===== src/rtl/stream_config_pkg.sv =====
// rtl/stream_config_pkg.sv - shared types and constants for stream reconfiguration
package stream_config_pkg;

  localparam int DEFAULT_TYPE_WIDTH = 4;

  typedef logic [DEFAULT_TYPE_WIDTH-1:0] type_t;

  typedef enum logic [1:0] {
    ERR_OK      = 2'b00,
    ERR_TIMEOUT = 2'b01,
    ERR_BAD_ID  = 2'b10
  } err_t;

  // Each stream owns a select register followed by a data-type register.
  localparam int REGS_PER_STREAM = 2;
  localparam int SELECT_OFFSET   = 0;
  localparam int TYPE_OFFSET     = 1;

  function automatic int min_width(input int n);
    return (n > 1) ? $clog2(n) : 1;
  endfunction

endpackage


===== src/rtl/stream_config_sequencer_if.sv =====
// rtl/stream_config_sequencer_if.sv - command, pause/idle, config-write and status bundle
interface stream_config_sequencer_if #(
  parameter int NUM_SELECT      = 4,
  parameter int NUM_STREAMS     = 4,
  parameter int TYPE_WIDTH      = 4,
  parameter int CONF_DATA_WIDTH = 64
);
  import stream_config_pkg::*;

  localparam int SELECT_WIDTH = min_width(NUM_SELECT);
  localparam int ID_WIDTH     = min_width(NUM_STREAMS);
  localparam int ADDR_WIDTH   = $clog2(REGS_PER_STREAM * NUM_STREAMS);

  logic                       cmd_valid;
  logic                       cmd_ready;
  logic [ID_WIDTH-1:0]        cmd_id;
  logic [SELECT_WIDTH-1:0]    cmd_select;
  logic [TYPE_WIDTH-1:0]      cmd_type;

  logic [NUM_STREAMS-1:0]     pause;
  logic [NUM_STREAMS-1:0]     idle;

  logic                       conf_valid;
  logic                       conf_ready;
  logic [ADDR_WIDTH-1:0]      conf_addr;
  logic [CONF_DATA_WIDTH-1:0] conf_data;

  logic                       rsp_valid;
  logic                       rsp_ready;
  logic [ID_WIDTH-1:0]        rsp_id;
  err_t                       rsp_error;

  // The sequencer side: it masters pause, the config bus and the status channel.
  modport master (
    input  cmd_valid, cmd_id, cmd_select, cmd_type,
    output cmd_ready,
    output pause,
    input  idle,
    output conf_valid, conf_addr, conf_data,
    input  conf_ready,
    output rsp_valid, rsp_id, rsp_error,
    input  rsp_ready
  );

  modport slave (
    output cmd_valid, cmd_id, cmd_select, cmd_type,
    input  cmd_ready,
    input  pause,
    output idle,
    input  conf_valid, conf_addr, conf_data,
    output conf_ready,
    input  rsp_valid, rsp_id, rsp_error,
    output rsp_ready
  );

endinterface


===== src/rtl/stream_quiesce_timer.sv =====
// rtl/stream_quiesce_timer.sv - bounded wait for a paused stream to drain
module stream_quiesce_timer #(
  parameter int TIMEOUT_CYCLES = 1024
) (
  input  logic clk,
  input  logic rst,
  input  logic start,
  input  logic clear,
  input  logic idle,
  output logic expired
);
  localparam int CW = (TIMEOUT_CYCLES > 1) ? $clog2(TIMEOUT_CYCLES) : 1;

  logic [CW-1:0] count;
  logic          running;

  // Loaded with TIMEOUT_CYCLES-1 so expiry lands on the last permitted wait cycle.
  always_ff @(posedge clk) begin
    if (rst || clear) begin
      count   <= '0;
      running <= 1'b0;
    end else if (start) begin
      count   <= CW'(TIMEOUT_CYCLES - 1);
      running <= 1'b1;
    end else if (running && !idle && (count != '0)) begin
      count <= count - CW'(1);
    end
  end

  assign expired = running && !idle && (count == '0);

endmodule


===== src/rtl/stream_config_sequencer.sv =====
// rtl/stream_config_sequencer.sv - pause a stream, rewrite its select/type registers, report status
module stream_config_sequencer #(
  parameter int NUM_SELECT      = 4,
  parameter int NUM_STREAMS     = 4,
  parameter int TYPE_WIDTH      = 4,
  parameter int CONF_DATA_WIDTH = 64,
  parameter int TIMEOUT_CYCLES  = 1024
) (
  input logic                        clk,
  input logic                        rst,
  stream_config_sequencer_if.master  bus
);
  import stream_config_pkg::*;

  localparam int SELECT_WIDTH = min_width(NUM_SELECT);
  localparam int ID_WIDTH     = min_width(NUM_STREAMS);
  localparam int ADDR_WIDTH   = $clog2(REGS_PER_STREAM * NUM_STREAMS);

  typedef enum logic [2:0] {
    IDLE,
    QUIESCE,
    WR_SEL,
    WR_TYPE,
    RESP
  } state_t;

  state_t                  state;
  state_t                  state_next;
  logic [ID_WIDTH-1:0]     id_q;
  logic [SELECT_WIDTH-1:0] select_q;
  logic [TYPE_WIDTH-1:0]   type_q;
  err_t                    err_q;
  err_t                    err_next;

  logic                    bad_id;
  logic                    stream_idle;
  logic                    timer_start;
  logic                    timer_clear;
  logic                    timer_expired;
  logic [ADDR_WIDTH-1:0]   sel_addr;
  logic [ADDR_WIDTH-1:0]   type_addr;

  assign bad_id      = int'(bus.cmd_id) >= NUM_STREAMS;
  assign stream_idle = bus.idle[id_q];
  assign sel_addr    = ADDR_WIDTH'(REGS_PER_STREAM * int'(id_q) + SELECT_OFFSET);
  assign type_addr   = ADDR_WIDTH'(REGS_PER_STREAM * int'(id_q) + TYPE_OFFSET);

  stream_quiesce_timer #(
    .TIMEOUT_CYCLES(TIMEOUT_CYCLES)
  ) u_timer (
    .clk    (clk),
    .rst    (rst),
    .start  (timer_start),
    .clear  (timer_clear),
    .idle   (stream_idle),
    .expired(timer_expired)
  );

  always_ff @(posedge clk) begin
    if (rst) begin
      state    <= IDLE;
      id_q     <= '0;
      select_q <= '0;
      type_q   <= '0;
      err_q    <= ERR_OK;
    end else begin
      state <= state_next;
      err_q <= err_next;
      if (state == IDLE && bus.cmd_valid) begin
        id_q     <= bus.cmd_id;
        select_q <= bus.cmd_select;
        type_q   <= bus.cmd_type;
      end
    end
  end

  // Outputs decode from state and latched fields only, so they hold under backpressure.
  always_comb begin
    state_next     = state;
    err_next       = err_q;
    timer_start    = 1'b0;
    timer_clear    = 1'b0;
    bus.cmd_ready  = 1'b0;
    bus.pause      = '0;
    bus.conf_valid = 1'b0;
    bus.conf_addr  = '0;
    bus.conf_data  = '0;
    bus.rsp_valid  = 1'b0;
    bus.rsp_id     = '0;
    bus.rsp_error  = ERR_OK;

    unique case (state)
      IDLE: begin
        bus.cmd_ready = 1'b1;
        if (bus.cmd_valid) begin
          if (bad_id) begin
            state_next = RESP;
            err_next   = ERR_BAD_ID;
          end else begin
            state_next  = QUIESCE;
            timer_start = 1'b1;
          end
        end
      end

      QUIESCE: begin
        bus.pause = NUM_STREAMS'(1) << id_q;
        if (stream_idle) begin
          state_next  = WR_SEL;
          timer_clear = 1'b1;
        end else if (timer_expired) begin
          state_next  = RESP;
          err_next    = ERR_TIMEOUT;
          timer_clear = 1'b1;
        end
      end

      WR_SEL: begin
        bus.pause      = NUM_STREAMS'(1) << id_q;
        bus.conf_valid = 1'b1;
        bus.conf_addr  = sel_addr;
        bus.conf_data  = CONF_DATA_WIDTH'(select_q);
        if (bus.conf_ready) begin
          state_next = WR_TYPE;
        end
      end

      WR_TYPE: begin
        bus.pause      = NUM_STREAMS'(1) << id_q;
        bus.conf_valid = 1'b1;
        bus.conf_addr  = type_addr;
        bus.conf_data  = CONF_DATA_WIDTH'(type_q);
        if (bus.conf_ready) begin
          state_next = RESP;
          err_next   = ERR_OK;
        end
      end

      RESP: begin
        bus.rsp_valid = 1'b1;
        bus.rsp_id    = id_q;
        bus.rsp_error = err_q;
        if (bus.rsp_ready) begin
          state_next = IDLE;
        end
      end

      default: begin
        state_next = IDLE;
      end
    endcase
  end

endmodule


===== src/flat_wrapper.sv =====
// flat-port wrapper written by rule: the top's interface ports become plain ports
module stream_config_sequencer_flat import stream_config_pkg::*;
#(
  parameter int NUM_SELECT      = 4,
  parameter int NUM_STREAMS     = 4,
  parameter int TYPE_WIDTH      = 4,
  parameter int CONF_DATA_WIDTH = 64,
  parameter int TIMEOUT_CYCLES  = 1024
)
  (clk, rst, bus_cmd_valid, bus_cmd_id, bus_cmd_select, bus_cmd_type, bus_cmd_ready, bus_pause, bus_idle, bus_conf_valid, bus_conf_addr, bus_conf_data, bus_conf_ready, bus_rsp_valid, bus_rsp_id, bus_rsp_error, bus_rsp_ready);
  stream_config_sequencer_if #(.NUM_SELECT(NUM_SELECT), .NUM_STREAMS(NUM_STREAMS), .TYPE_WIDTH(TYPE_WIDTH), .CONF_DATA_WIDTH(CONF_DATA_WIDTH)) bus_i ();
  input logic clk;
  input logic rst;
  input wire logic [$bits(bus_i.cmd_valid)-1:0] bus_cmd_valid;
  input wire logic [$bits(bus_i.cmd_id)-1:0] bus_cmd_id;
  input wire logic [$bits(bus_i.cmd_select)-1:0] bus_cmd_select;
  input wire logic [$bits(bus_i.cmd_type)-1:0] bus_cmd_type;
  output wire logic [$bits(bus_i.cmd_ready)-1:0] bus_cmd_ready;
  output wire logic [$bits(bus_i.pause)-1:0] bus_pause;
  input wire logic [$bits(bus_i.idle)-1:0] bus_idle;
  output wire logic [$bits(bus_i.conf_valid)-1:0] bus_conf_valid;
  output wire logic [$bits(bus_i.conf_addr)-1:0] bus_conf_addr;
  output wire logic [$bits(bus_i.conf_data)-1:0] bus_conf_data;
  input wire logic [$bits(bus_i.conf_ready)-1:0] bus_conf_ready;
  output wire logic [$bits(bus_i.rsp_valid)-1:0] bus_rsp_valid;
  output wire logic [$bits(bus_i.rsp_id)-1:0] bus_rsp_id;
  output wire logic [$bits(bus_i.rsp_error)-1:0] bus_rsp_error;
  input wire logic [$bits(bus_i.rsp_ready)-1:0] bus_rsp_ready;
  assign bus_i.cmd_valid = bus_cmd_valid;
  assign bus_i.cmd_id = bus_cmd_id;
  assign bus_i.cmd_select = bus_cmd_select;
  assign bus_i.cmd_type = bus_cmd_type;
  assign bus_cmd_ready = bus_i.cmd_ready;
  assign bus_pause = bus_i.pause;
  assign bus_i.idle = bus_idle;
  assign bus_conf_valid = bus_i.conf_valid;
  assign bus_conf_addr = bus_i.conf_addr;
  assign bus_conf_data = bus_i.conf_data;
  assign bus_i.conf_ready = bus_conf_ready;
  assign bus_rsp_valid = bus_i.rsp_valid;
  assign bus_rsp_id = bus_i.rsp_id;
  assign bus_rsp_error = bus_i.rsp_error;
  assign bus_i.rsp_ready = bus_rsp_ready;
  stream_config_sequencer #(.NUM_SELECT(NUM_SELECT), .NUM_STREAMS(NUM_STREAMS), .TYPE_WIDTH(TYPE_WIDTH), .CONF_DATA_WIDTH(CONF_DATA_WIDTH), .TIMEOUT_CYCLES(TIMEOUT_CYCLES)) u_core (.clk(clk), .rst(rst), .bus(bus_i));
endmodule

===== config.mk =====
export PLATFORM = ihp-sg13g2
export DESIGN_NAME = stream_config_sequencer_flat
export DESIGN_NICKNAME = d
export VERILOG_FILES = /design/src/rtl/stream_config_pkg.sv /design/src/rtl/stream_config_sequencer_if.sv /design/src/rtl/stream_quiesce_timer.sv /design/src/rtl/stream_config_sequencer.sv /design/src/flat_wrapper.sv
export SDC_FILE = /design/constraint.sdc
export NUM_CORES = 1
export LEC_CHECK = 0
export BUFFER_PORTS_ARGS = -buffer_cell sg13g2_buf_1
export CAP_MARGIN = 20
export CORE_MARGIN = 20
export CORE_UTILIZATION = 45
export DETAILED_ROUTE_END_ITERATION = 12
export GPL_TIMING_DRIVEN = 0
export PLACE_DENSITY_LB_ADDON = 0.25
export RECOVER_POWER = 50
export SKIP_LAST_GASP = 1
export SYNTH_ARGS = -nofsm -noshare
export SYNTH_HDL_FRONTEND = slang
export SYNTH_SLANG_ARGS = --single-unit

===== constraint.sdc =====
create_clock -name clk -period 1.84 [get_ports clk]
set_input_delay 0 -clock clk [delete_from_list [all_inputs] [get_ports clk]]
set_output_delay 0 -clock clk [all_outputs]
set_load 0.01 [all_outputs]

# Word level (Yosys, flattened, before mapping)
# Cells that the tools add are included.
[word_totals] ff_bits=24 latch_bits=0 ramBits=0 mem_bits_ro=0 word_cells=65 memories=0
[classes] n_addsub=2 multipliers=0 div_mod_pow=0 order_cmp=1 n_eq_ne=11 shift=1 mux=28 n_bitwise=0 n_reduce_logical=15
[ops] operator="$mux W10" count=2
[ops] operator="$mux W3" count=6
[ops] operator="$pmux W3 S5" count=1
[ops] operator="$logic_not A10 Y1" count=1
[ops] operator="$mux W2" count=5
[ops] operator="$ne A2 B2 Y1 const B" count=5
[ops] operator="$reduce_bool A10 Y1" count=1
[ops] operator="$sub A10 B1 Y10 const B" count=1
[ops] operator="$mux W1" count=9
[ops] operator="$pmux W4 S2" count=1
[ops] operator="$eq A3 B2 Y1 const B" count=2
[ops] operator="$pmux W3 S2" count=1
[ops] operator="$reduce_and A5 Y1" count=1
[ops] operator="$logic_and A1 B1 Y1" count=4
[ops] operator="$mux W4" count=1
[ops] operator="$pmux W2 S2" count=1
[ops] operator="$reduce_and A4 Y1" count=1
[ops] operator="$reduce_bool A2 Y1" count=2
[ops] operator="$shl A1 B2 Y4 const A" count=1
[ops] operator="$add A3 B1 Y3 const B" count=1
[ops] operator="$eq A3 B1 Y1 const B" count=1
[ops] operator="$eq A3 B3 Y1 const B" count=1
[ops] operator="$logic_not A3 Y1" count=1
[ops] operator="$lt A2 B3 Y1 const B" count=1
[ops] operator="other kinds (7)" count=7

# Depth between registers and ports, before layout
# Gate-level depths: netlist (run 1).
[depth] word_depth=9 ltp_mapped=7 mapped_depth_nobuf=5

# Cells and area by module
# From an unflattened synthesis (run 1), not the netlist that was laid out.
[hier_totals] cells_unflattened=230 area_unflattened_um2=3044.6
[by_module_without_submodules] mod="stream_config_sequencer" instances=1 cells_each=156 area_per_inst_um2=1865.2 seq_area_each_um2=587.9
[by_module_without_submodules] mod="stream_quiesce_timer" instances=1 cells_each=74 area_per_inst_um2=1179.4 seq_area_each_um2=538.9

# Least setup slack after synthesis (run 1)
# OpenSTA, ideal clock, no wires.
[synth_timing] path_type="reg2reg" startpoint="reg u_core.id_q[0]" endpoint="reg u_core.u_timer.count[6]" setup_time_ns=0.124 arrival_ns=1.125 required_time_ns=1.716 slack_ns=0.591 path_stages_with_launch=8 cell_sequence="dfrbpq_1 > buf_8 > mux2_2 > or2_1 > buf_4 > a221oi_1 > and4_1 > nor3_2"
[synth_via] elab_chain_cells=9 elab_cells_between_ends=11
[synth_rtl] item="start, declared" line_no="stream_config_sequencer.sv:29" text="logic [ID_WIDTH-1:0] id_q;"
[synth_rtl] item="start signal, assigned" line_no="stream_config_sequencer.sv:70" text="id_q <= bus.cmd_id;"
[synth_rtl] item="$bmux W1 S2 *" line_no="stream_config_sequencer.sv:44" text="assign stream_idle = bus.idle[id_q];"
[synth_rtl] item="$mux W1 (implied by the code) *" line_no="stream_config_sequencer.sv:44"
[synth_rtl] item="$logic_not A1 Y1" line_no="stream_quiesce_timer.sv:25, stream_quiesce_timer.sv:30"
[synth_rtl] item="$logic_and A1 B1 Y1" line_no="stream_quiesce_timer.sv:25, stream_quiesce_timer.sv:30"
[synth_rtl] item="$logic_and A1 B1 Y1" line_no="stream_quiesce_timer.sv:30" text="assign expired = running && !idle && (count == '0);"
[synth_rtl] item="$mux W1" line_no="stream_config_sequencer.sv:111" text="end else if (timer_expired) begin"
[synth_rtl] item="$mux W1" line_no="stream_config_sequencer.sv:108" text="if (stream_idle) begin"
[synth_rtl] item="$mux W1" line_no="stream_config_sequencer.sv:92" text="unique case (state)"
[synth_rtl] item="$logic_or A1 B1 Y1" line_no="stream_quiesce_timer.sv:19" text="if (rst || clear) begin"
[synth_rtl] item="end signal, assigned" line_no="stream_quiesce_timer.sv:23" text="count <= CW'(TIMEOUT_CYCLES - 1);"
[synth_rtl] item="end signal, assigned" line_no="stream_quiesce_timer.sv:26" text="count <= count - CW'(1);"
[synth_rtl] item="end, declared" line_no="stream_quiesce_timer.sv:14" text="logic [CW-1:0] count;"
# Every way passes the cells marked *; elsewhere a longest branch is shown, timed or not. The select of a mux whose other input is x is not followed.
# A chain may end at the register's enable or synchronous reset.

# Worst setup path after layout (run 1)
# Ends and elaborated chain as after synthesis.

==> impl_metrics.py, run 1 <==
metrics = {
    "global_route": {
        "grt_antenna_before_repair": 0,
        "grt_use_total": 0.0655,
        "grt_max_degree": 9,
        "grt_pass1_wl_um": 10500,
        "gr-total-overflow": 0,
        "grt_pass1_vias": 1643,
    },
    "floorplan": {
        "n_tap_cell": 0,
        "std_cell_rows": 20,
        "ios": 95,
        "dieArea_sq_mm": 0.0148,
        "die_w_um": 122,
        "start_util": 0.489,
        "core_sq_mm": 0.00613,
        "die_h_um": 122,
    },
    "logic_synthesis": {
        "synth_seq_cells": 23,
        "synth_top_area_frac": 0.376,
        "synthXorXnorAreaFrac": 0.0194,
        "synth-compound-area-share": 0.133,
        "synth_comb_area_leader": "simple AND/OR/NAND/NOR gates",
        "synth_area_leaders": "dfrbpq_1 (38%), buf_1 (16%), a21oi_1 (7.9%)",
        "synth_common_cells": "buf_1 (67), a21oi_1 (26), nand2_1 (25)",
        "avgSynthCellArea_sq_um": 13.0,
        "synthDistinctLibCells": 33,
        "synth_warnings": 1,
        "syn_area_sq_mm": 0.00300,
        "yosysMostFrequentCell": "buf_1",
        "synth_top_area_cell": "dfrbpq_1",
        "synthCells": 230,
        "synthSimpleGateAreaFrac": 0.248,
        "seq_area_frac_synth": 0.376,
        "synth_mux_area_frac": 0.0321,
        "synth_ff_type": "dfrbpq_1",
    },
    "route": {
        "drc": 0,
        "dr.pass1.iters": 4,
        "antenna_left": 0,
        "drt-total-wl_um": 7110,
        "vias": 1641,
        "viasPerCell": 4.46,
        "wl_per_cell_um": 19.3,
        "first_iter_violations": 68,
    },
    "power_and_ir_drop": {
        "leakage_nw": 145,
        "total_power_mw": 1.49,
        "ir_drop_mv": 3.26,
        "powerDensity_mw_per_mm2": 364,
    },
    "cells_and_area": {
        "final_util": 0.667,
        "nFillCells": 321,
        "multi_input_area_sq_mm": 0.00129,
        "regArea_sq_mm": 0.00113,
        "nets": 386,
        "syn_to_final_growth_pct": 36.4,
        "diodes": 0,
        "drive_above_1_share": 0.0326,
    },
    "run": {
        "drv_cap": 0,
    },
    "cts": {
        "postCtsSetupRepairBufs": 0,
        "clk_latency_ns": 0.19,
        "hold_buffers": 9,
        "clock-sinks": 23,
        "path_clk_slew_ns": 0.05,
        "numCtsBuffers": 5,
        "cts-resized-gates": 0,
        "h-tree-depth": 2,
        "cts_tree": "done",
        "cts_root_buf": "buf_4",
        "cts.path.max_buffers": 2,
    },
    "worst_setup_path": {
        "path_class": "reg2reg",
        "critical_path_arrival_ns": 1.65,
        "crit_path_end": "u_core.u_timer.count[6]$_SDFFE_PP0P_",
        "r2r-end": "u_core.u_timer.count[6]$_SDFFE_PP0P_",
        "reg2reg_from": "u_core.id_q[0]$_SDFFE_PP0P_",
        "ff2ff_setup_slack_ns": 0.25,
        "cp-startpoint": "u_core.id_q[0]$_SDFFE_PP0P_",
        "worst_ep_required_time_ns": 1.91,
        "cp-start-kind": "flop",
        "worstPathMaxFanout": 8,
        "reg2regPathDepth": 7,
        "worst_setup_path_end_kind": "flop",
    },
    "sta": {
        "final-setup-viol-count": 0,
        "fin_skew_ns": 0.00658,
        "finalHoldViolations": 0,
        "min_period_over_period": 0.862,
        "slew_violations": 0,
        "whs_ns": 0.0530,
        "fanout_violations": 0,
        "rsz0062_at_grt": "false",
        "slew_headroom": 0.842,
        "worstMarginPinSlew_ns": 0.396,
        "fmax_mhz": 630,
        "period_needed_ns": 1.59,
        "setup_tns_ns": 0,
    },
    "place": {
        "portBuffers": 33,
        "place_congestion": 0.565,
        "hpwl_um": 5990,
    },
    "status": {
        "status": "finished clean",
    },
    "min_path": {
        "hold_path.class": "in2reg",
    },
}
[kinds of logic (layout without fill, tap and decap cells)]
kind of cell | after synthesis | count (layout)
compound gates | 40 | 40
simple gates | 81 | 81
other cells | 2 | 84
xor+xnor | 4 | 4
flops | 23 | 23
buf+inv | 75 | 131
mux | 5 | 5
[per-layer routing]
| layer | vias up | wire (um) | track usage |
|---|---|---|---|
| Metal1 | 918 | - | - |
| Metal2 | 694 | 3570 | 0.158 |
| Metal3 | 29 | 3420 | 0.110 |
| Metal4 | 0 | 127 | 0 |
| Metal5 | - | 0 | 0 |
[final cells by class]
cell class / count / area share
Buffer: 70 / 0.125
Clock buffer: 5 / 0.0177
Clock inverter: 1 / 0.00133
Inverter: 5 / 0.00665
Multi-Input combinational cell: 130 / 0.316
Sequential cell: 23 / 0.276
Tie cell: 84 / 0.149
Timing Repair Buffer: 50 / 0.109
[worst max-delay path: stages, from the launching register on]
cell      delay, ns
dfrbpq_1       0.17
buf_1          0.16
mux2_2         0.24
or2_1          0.11
buf_1          0.13
a221oi_1       0.36
and4_1         0.25
nor3_2         0.04
[worst min path at each step]
stage | slack (ns) | end | cells after the start | startpoint
after floorplan | 0.11 | u_core.id_q[0]$_SDFFE_PP0P_ | 2 | bus_cmd_id[0]
after global routing | 0.07 | u_core.state[2]$_SDFFE_PP0P_ | 4 | rst
after CTS | 0.05 | u_core.state[2]$_SDFFE_PP0P_ | 4 | rst
final | 0.05 | u_core.state[2]$_SDFFE_PP0P_ | 4 | rst
after global placement | 0.17 | u_core.type_q[3]$_SDFFE_PP0P_ | 3 | bus_cmd_type[3]
after detailed placement | 0.17 | u_core.type_q[2]$_SDFFE_PP0P_ | 3 | bus_cmd_type[2]
[sequential cells by signal, indices dropped and copies added (netlist names)]
register / count
u_core.u_timer.count: 10
u_core.type_q: 4
u_core.state: 3
u_core.id_q: 2
u_core.select_q: 2
u_core.err_q: 1
u_core.u_timer.running: 1
[placed cells by master, fill, tap and decap left out, types with 2 or more instances in the layout]
master / n
a22oi_1: 2
xnor2_1: 4
tiehi: 23
o21ai_1: 6
nor3_1: 4
buf_1: 110
nor2_1: 6
mux2_1: 3
nor2b_1: 7
tielo: 61
inv_1: 6
nand2_1: 25
buf_4: 5
nor3_2: 2
nor4_1: 4
a221oi_1: 5
nand2b_1: 8
or2_1: 4
mux2_2: 2
and2_1: 12
dfrbpq_1: 23
and4_1: 2
dlygate4sd3_1: 9
a21oi_1: 26
[report_power, final]
| part | switching [mW] | internal, mW |
|---|---|---|
| Sequential | 0.0450 | 0.792 |
| Combinational | 0.256 | 0.186 |
| Clock | 0.106 | 0.102 |
[stage by stage]
step | instances | worst slack [ns] | instance area, sq um
2_1_floorplan | 312 | 0.591 | 3590
3_3_place_gp | 345 | 0.443 | 3830
3_5_place_dp | 353 | 0.312 | 3890
4_1_cts | 368 | 0.291 | 4120
5_1_grt | 368 | 0.142 | 4090
6_report | 368 | 0.253 | 4090
Note: power is estimated with default switching activity, not from simulation.
==> run 2: changes to the inputs <==
- BUFFER_PORTS_ARGS: -buffer_cell sg13g2_buf_1 -> -buffer_cell sg13g2_buf_2
==> impl_metrics.py, run 2 (synthesis results as in run 1) <==
metrics = {
    "floorplan": {
        "die_h_um": 122,
        "core_sq_mm": 0.00613,
        "die_w_um": 122,
        "ios": 95,
        "std_cell_rows": 20,
        "n_tap_cell": 0,
        "dieArea_sq_mm": 0.0148,
        "start_util": 0.489,
    },
    "worst_setup_path": {
        "cpPeakStageDelay_ns": 0.39,
        "cp_cell_sequence": "buf_1, mux2_2, nand2b_1, a221oi_1, and4_1, nor3_2",
        "path_class": "reg2reg",
        "critical_path_arrival_ns": 1.62,
        "worstPathMaxFanout": 8,
        "cp-startpoint": "u_core.id_q[0]$_SDFFE_PP0P_",
        "worst_ep_required_time_ns": 1.91,
        "worst_setup_path_end_kind": "flop",
        "reg2reg_from": "u_core.id_q[0]$_SDFFE_PP0P_",
        "cp-start-kind": "flop",
        "cp_slowest_cell": "a221oi_1",
    },
    "min_path": {
        "min_from": "bus_rsp_ready",
        "hold_path.class": "in2reg",
    },
    "place": {
        "portBuffers": 33,
        "place_congestion": 0.563,
        "hpwl_um": 5910,
        "place_ws_ns": 0.343,
    },
    "run": {
        "drv_cap": 0,
    },
    "cells_and_area": {
        "syn_to_final_growth_pct": 37.1,
        "final_common_cell": "buf_1",
        "largest-register": "u_core.u_timer.count",
        "mostFrequentLayoutCells": "buf_1 (90), tielo (61), a21oi_1 (26)",
        "drive_above_1_share": 0.0845,
        "nets": 385,
        "diodes": 0,
        "largest_register_ffs": 10,
        "top_regs": "u_core.u_timer.count: 10 flops, u_core.type_q: 4 flops, u_core.state: 3 flops",
    },
    "power_and_ir_drop": {
        "ir_drop_mv": 4.77,
        "powerDensity_mw_per_mm2": 361,
        "leakage_nw": 141,
    },
    "sta": {
        "min_period_over_period": 0.845,
        "finalHoldViolations": 0,
        "worstMarginPinSlew_ns": 0.389,
        "fin_skew_ns": 0.00311,
        "fanout_violations": 0,
        "rsz0062_at_grt": "false",
        "final-setup-viol-count": 0,
        "period_needed_ns": 1.55,
        "slew_violations": 0,
        "fmax_mhz": 643,
        "setup_tns_ns": 0,
        "slew_headroom": 0.845,
        "setup_ws_ns": 0.285,
    },
    "status": {
        "status": "finished clean",
    },
    "route": {
        "viasPerCell": 4.36,
        "wl_per_cell_um": 19.0,
        "dr.pass1.iters": 4,
        "drt-total-wl_um": 6990,
        "first_iter_violations": 70,
        "antenna_left": 0,
        "drc": 0,
        "vias": 1601,
    },
    "global_route": {
        "grt_pass1_wl_um": 10600,
        "grt_use_total": 0.0658,
        "gr-total-overflow": 0,
        "grt_max_degree": 9,
        "grt_pass1_vias": 1740,
        "grt_antenna_before_repair": 0,
    },
    "cts": {
        "cts.path.max_buffers": 2,
        "h-tree-depth": 2,
        "cts_root_buf": "buf_4",
        "path_clk_slew_ns": 0.04,
        "cts_tree": "done",
        "numCtsBuffers": 5,
        "clk_latency_ns": 0.19,
        "clock-sinks": 23,
    },
}
-- run 2: cell count changes in the layout (fill, tap and decap cells not counted) --
cell | before | now
buf_1 | 110 | 90
nand2b_2 | 1 | 0
dlygate4sd3_1 | 9 | 8
buf_4 | 5 | 6
buf_2 | 1 | 20
nand2b_1 | 8 | 9
-- run 2: report_power, final --
group	switching, mW	total, mW	internal (mW)
sequential	0.0436	0.835	0.792
clock	0.104	0.206	0.102
combinational	0.253	0.441	0.188
total	0.401	1.48	1.08
-- run 2: worst paths after layout --
kind	endpoint	slack, ns	cells past startpoint
min	u_core.state[2]$_SDFFE_PP0P_	0.01	4
max	u_core.u_timer.count[6]$_SDFFE_PP0P_	0.29	6
max reg2reg	u_core.u_timer.count[6]$_SDFFE_PP0P_	0.29	6
min reg2reg	u_core.type_q[1]$_SDFFE_PP0P_	0.30	2
-- run 2: stage by stage --
stage	utilization	area [sq um]	power, mW	cells	hold WS (ns)
detailed placement	0.644	3950	1.27	353	0.176
global placement	0.635	3890	1.25	345	0.171
CTS	0.678	4160	1.49	367	0.00515
global route	0.670	4110	1.58	367	0.00867
finish	0.670	4110	1.48	367	0.0127
floorplan	-	3590	1.16	312	0.106
-- run 2: worst max-delay path: cells and delay by family, from the launching register on --
family | cells | cell delay [ns]
flip-flops | 1 | 0.17
AND/OR/NAND/NOR | 3 | 0.48
buffers and inverters | 1 | 0.16
multiplexers | 1 | 0.23
AO/OA/AOI/OAI | 1 | 0.39
-- run 2: final cells by class --
type	count	area [sq um]
clock buffers	5	72.6
tie cells	84	610
plain buffers	70	517
clock inverters	1	5.44
inverters	5	27.2
fillers	333	2020
flip-flops and latches	23	1130
repair buffers	49	463
multi-input cells	130	1290
-- run 2: what timing repair did --
action,in CTS,in global routing
hold endpoints to repair,8,0
setup endpoints to repair,0,0
gates resized for setup,0,0
setup buffers,0,0
hold buffers,8,0
-- run 2: metal layers --
layer / part of all wire / vias up / global-route usage / wire (um)
Metal1: - / 915 / - / -
Metal2: 0.50 / 672 / 0.150 / 3470
Metal3: 0.49 / 14 / 0.115 / 3390
Metal4: 0.018 / 0 / 0.00196 / 127
Metal5: 0 / - / 0 / 0
==> run 3: changes to the inputs <==
- clock period: 1.84 -> 1.6 ns (I/O delays scaled with it)
==> impl_metrics.py, run 3 (synthesis results as in run 1) <==
metrics = {
    "floorplan": {
        "n_tap_cell": 0,
        "core_sq_mm": 0.00613,
        "dieArea_sq_mm": 0.0148,
        "die_h_um": 122,
        "die_w_um": 122,
        "std_cell_rows": 20,
        "ios": 95,
        "start_util": 0.489,
    },
    "cells_and_area": {
        "layout.cells.non_filler": 367,
        "mostFrequentLayoutCells": "buf_1 (89), tielo (61), a21oi_1 (26)",
        "largest-register": "u_core.u_timer.count",
        "syn_to_final_growth_pct": 37.8,
        "final_common_cell": "buf_1",
        "nFillCells": 330,
        "largest_register_ffs": 10,
        "nets": 385,
        "drive_above_1_share": 0.0899,
        "diodes": 0,
        "top_regs": "u_core.u_timer.count: 10 flops, u_core.type_q: 4 flops, u_core.state: 3 flops",
    },
    "global_route": {
        "grt_pass1_wl_um": 10600,
        "grt_pass1_vias": 1740,
        "grt_antenna_before_repair": 0,
        "grt_max_degree": 9,
        "grt_use_total": 0.0658,
        "gr-total-overflow": 0,
    },
    "status": {
        "status": "finished clean",
    },
    "sta": {
        "slew_headroom": 0.845,
        "finalHoldViolations": 0,
        "fmax_mhz": 683,
        "fanout_violations": 0,
        "whs_ns": 0.0150,
        "final-setup-viol-count": 0,
        "worstMarginPinSlew_ns": 0.390,
        "fin_skew_ns": 0.00259,
        "setup_ws_ns": 0.136,
        "period_needed_ns": 1.46,
        "rsz0062_at_grt": "false",
        "setup_tns_ns": 0,
        "min_period_over_period": 0.915,
        "slew_violations": 0,
    },
    "cts": {
        "clk_latency_ns": 0.19,
        "postCtsSetupRepairBufs": 0,
        "cts_root_buf": "buf_4",
        "clock-sinks": 23,
        "numCtsBuffers": 5,
        "cts_tree": "done",
        "cts.path.max_buffers": 2,
        "h-tree-depth": 2,
        "path_clk_slew_ns": 0.04,
    },
    "min_path": {
        "hold_path.class": "in2reg",
        "holdPathEnd": "u_core.state[2]$_SDFFE_PP0P_",
        "min_path_cells": 4,
        "min_from": "bus_rsp_ready",
    },
    "place": {
        "hpwl_um": 5910,
        "place_ws_ns": 0.103,
        "portBuffers": 33,
        "place_congestion": 0.563,
        "place_inst": 353,
    },
    "worst_setup_path": {
        "path_class": "reg2reg",
        "reg2reg_from": "u_core.id_q[0]$_SDFFE_PP0P_",
        "ff2ff_setup_slack_ns": 0.14,
        "r2r-end": "u_core.u_timer.count[6]$_SDFFE_PP0P_",
        "worstPathMaxFanout": 8,
        "cp-start-kind": "flop",
        "critical_path_arrival_ns": 1.53,
        "worst_setup_path_end_kind": "flop",
        "worst_ep_required_time_ns": 1.67,
        "cp_slowest_cell": "a221oi_1",
        "reg2regPathDepth": 6,
        "cpPeakStageDelay_ns": 0.40,
        "cp_cell_sequence": "buf_8, mux2_2, nand2b_1, a221oi_1, and4_1, nor3_2",
    },
    "power_and_ir_drop": {
        "p_sw_frac": 0.270,
        "powerDensity_mw_per_mm2": 415,
        "p_int_mw": 1.25,
        "power_frac_comb": 0.301,
        "leakage_nw": 141,
        "seqPwrFrac": 0.561,
        "p_clk_frac": 0.138,
        "switching_power_mw": 0.463,
        "ir_drop_mv": 5.50,
    },
    "route": {
        "dr.pass1.iters": 4,
        "wl_per_cell_um": 19.1,
        "first_iter_violations": 78,
        "antenna_left": 0,
        "drt-total-wl_um": 7020,
        "drc": 0,
        "vias": 1613,
        "viasPerCell": 4.40,
    },
    "run": {
        "drv_cap": 0,
    },
}
run 3: cell count changes in the layout (fill, tap and decap cells not counted):
cell     previous run  this run
buf_1              90        89
nor2b_2             0         1
nor2b_1             7         6
buf_8               0         1
run 3: repair_timing:
action                     4_1_cts  5_1_grt
hold buffers                     8        0
hold endpoints to repair         8        0
setup endpoints to repair        0        8
resized for setup                0        1
run 3: metal layers:
layer,global-route usage,wire length (um)
Metal5,0,0
Metal4,0.00196,166
Metal3,0.115,3390
Metal2,0.150,3460
run 3: stage by stage:
stage	instance area, sq um	utilization	total power [mW]
6_report	4130	0.673	1.71
5_1_grt	4130	0.673	1.82
4_1_cts	4160	0.678	1.72
3_5_place_dp	3950	0.644	1.47
3_3_place_gp	3890	0.635	1.44
2_1_floorplan	3590	-	1.33
run 3: layout make-up:
type	count	area (sq um)	share of cell area
clock inverter	1	5.44	0.00132
clock buffer	5	72.6	0.0176
sequential	23	1130	0.273
tie	84	610	0.148
inverter	5	27.2	0.00659
multi-input combinational	130	1290	0.313
buffer	70	533	0.129
timing repair buffer	49	463	0.112
run 3: critical path: cells and delay by family, from the launching register on:
family	cells	cell delay, ns
AO/OA/AOI/OAI	1	0.40
buffers and inverters	1	0.09
flip-flops	1	0.19
multiplexers	1	0.18
AND/OR/NAND/NOR	3	0.49
run 3: worst max path at each step:
stage / slack [ns] / from / endpoint
2_1_floorplan: 0.35 / u_core.id_q[0]$_SDFFE_PP0P_ / u_core.u_timer.count[6]$_SDFFE_PP0P_
3_3_place_gp: 0.20 / u_core.u_timer.count[0]$_SDFFE_PP0P_ / u_core.u_timer.count[9]$_SDFFE_PP0P_
3_5_place_dp: 0.10 / u_core.u_timer.count[0]$_SDFFE_PP0P_ / u_core.u_timer.count[9]$_SDFFE_PP0P_
4_1_cts: 0.08 / u_core.u_timer.count[0]$_SDFFE_PP0P_ / u_core.u_timer.count[9]$_SDFFE_PP0P_
5_1_grt: 0.03 / u_core.id_q[0]$_SDFFE_PP0P_ / u_core.u_timer.count[6]$_SDFFE_PP0P_
6_report: 0.14 / u_core.id_q[0]$_SDFFE_PP0P_ / u_core.u_timer.count[6]$_SDFFE_PP0P_
run 3: power by group through the flow:
stage	clock [mW]	combinational [mW]	sequential [mW]
3_5_place_dp	0	0.495	0.971
4_1_cts	0.247	0.510	0.961
5_1_grt	0.270	0.579	0.972
6_report	0.237	0.516	0.962
3_3_place_gp	0	0.466	0.970
2_1_floorplan	0	0.372	0.959
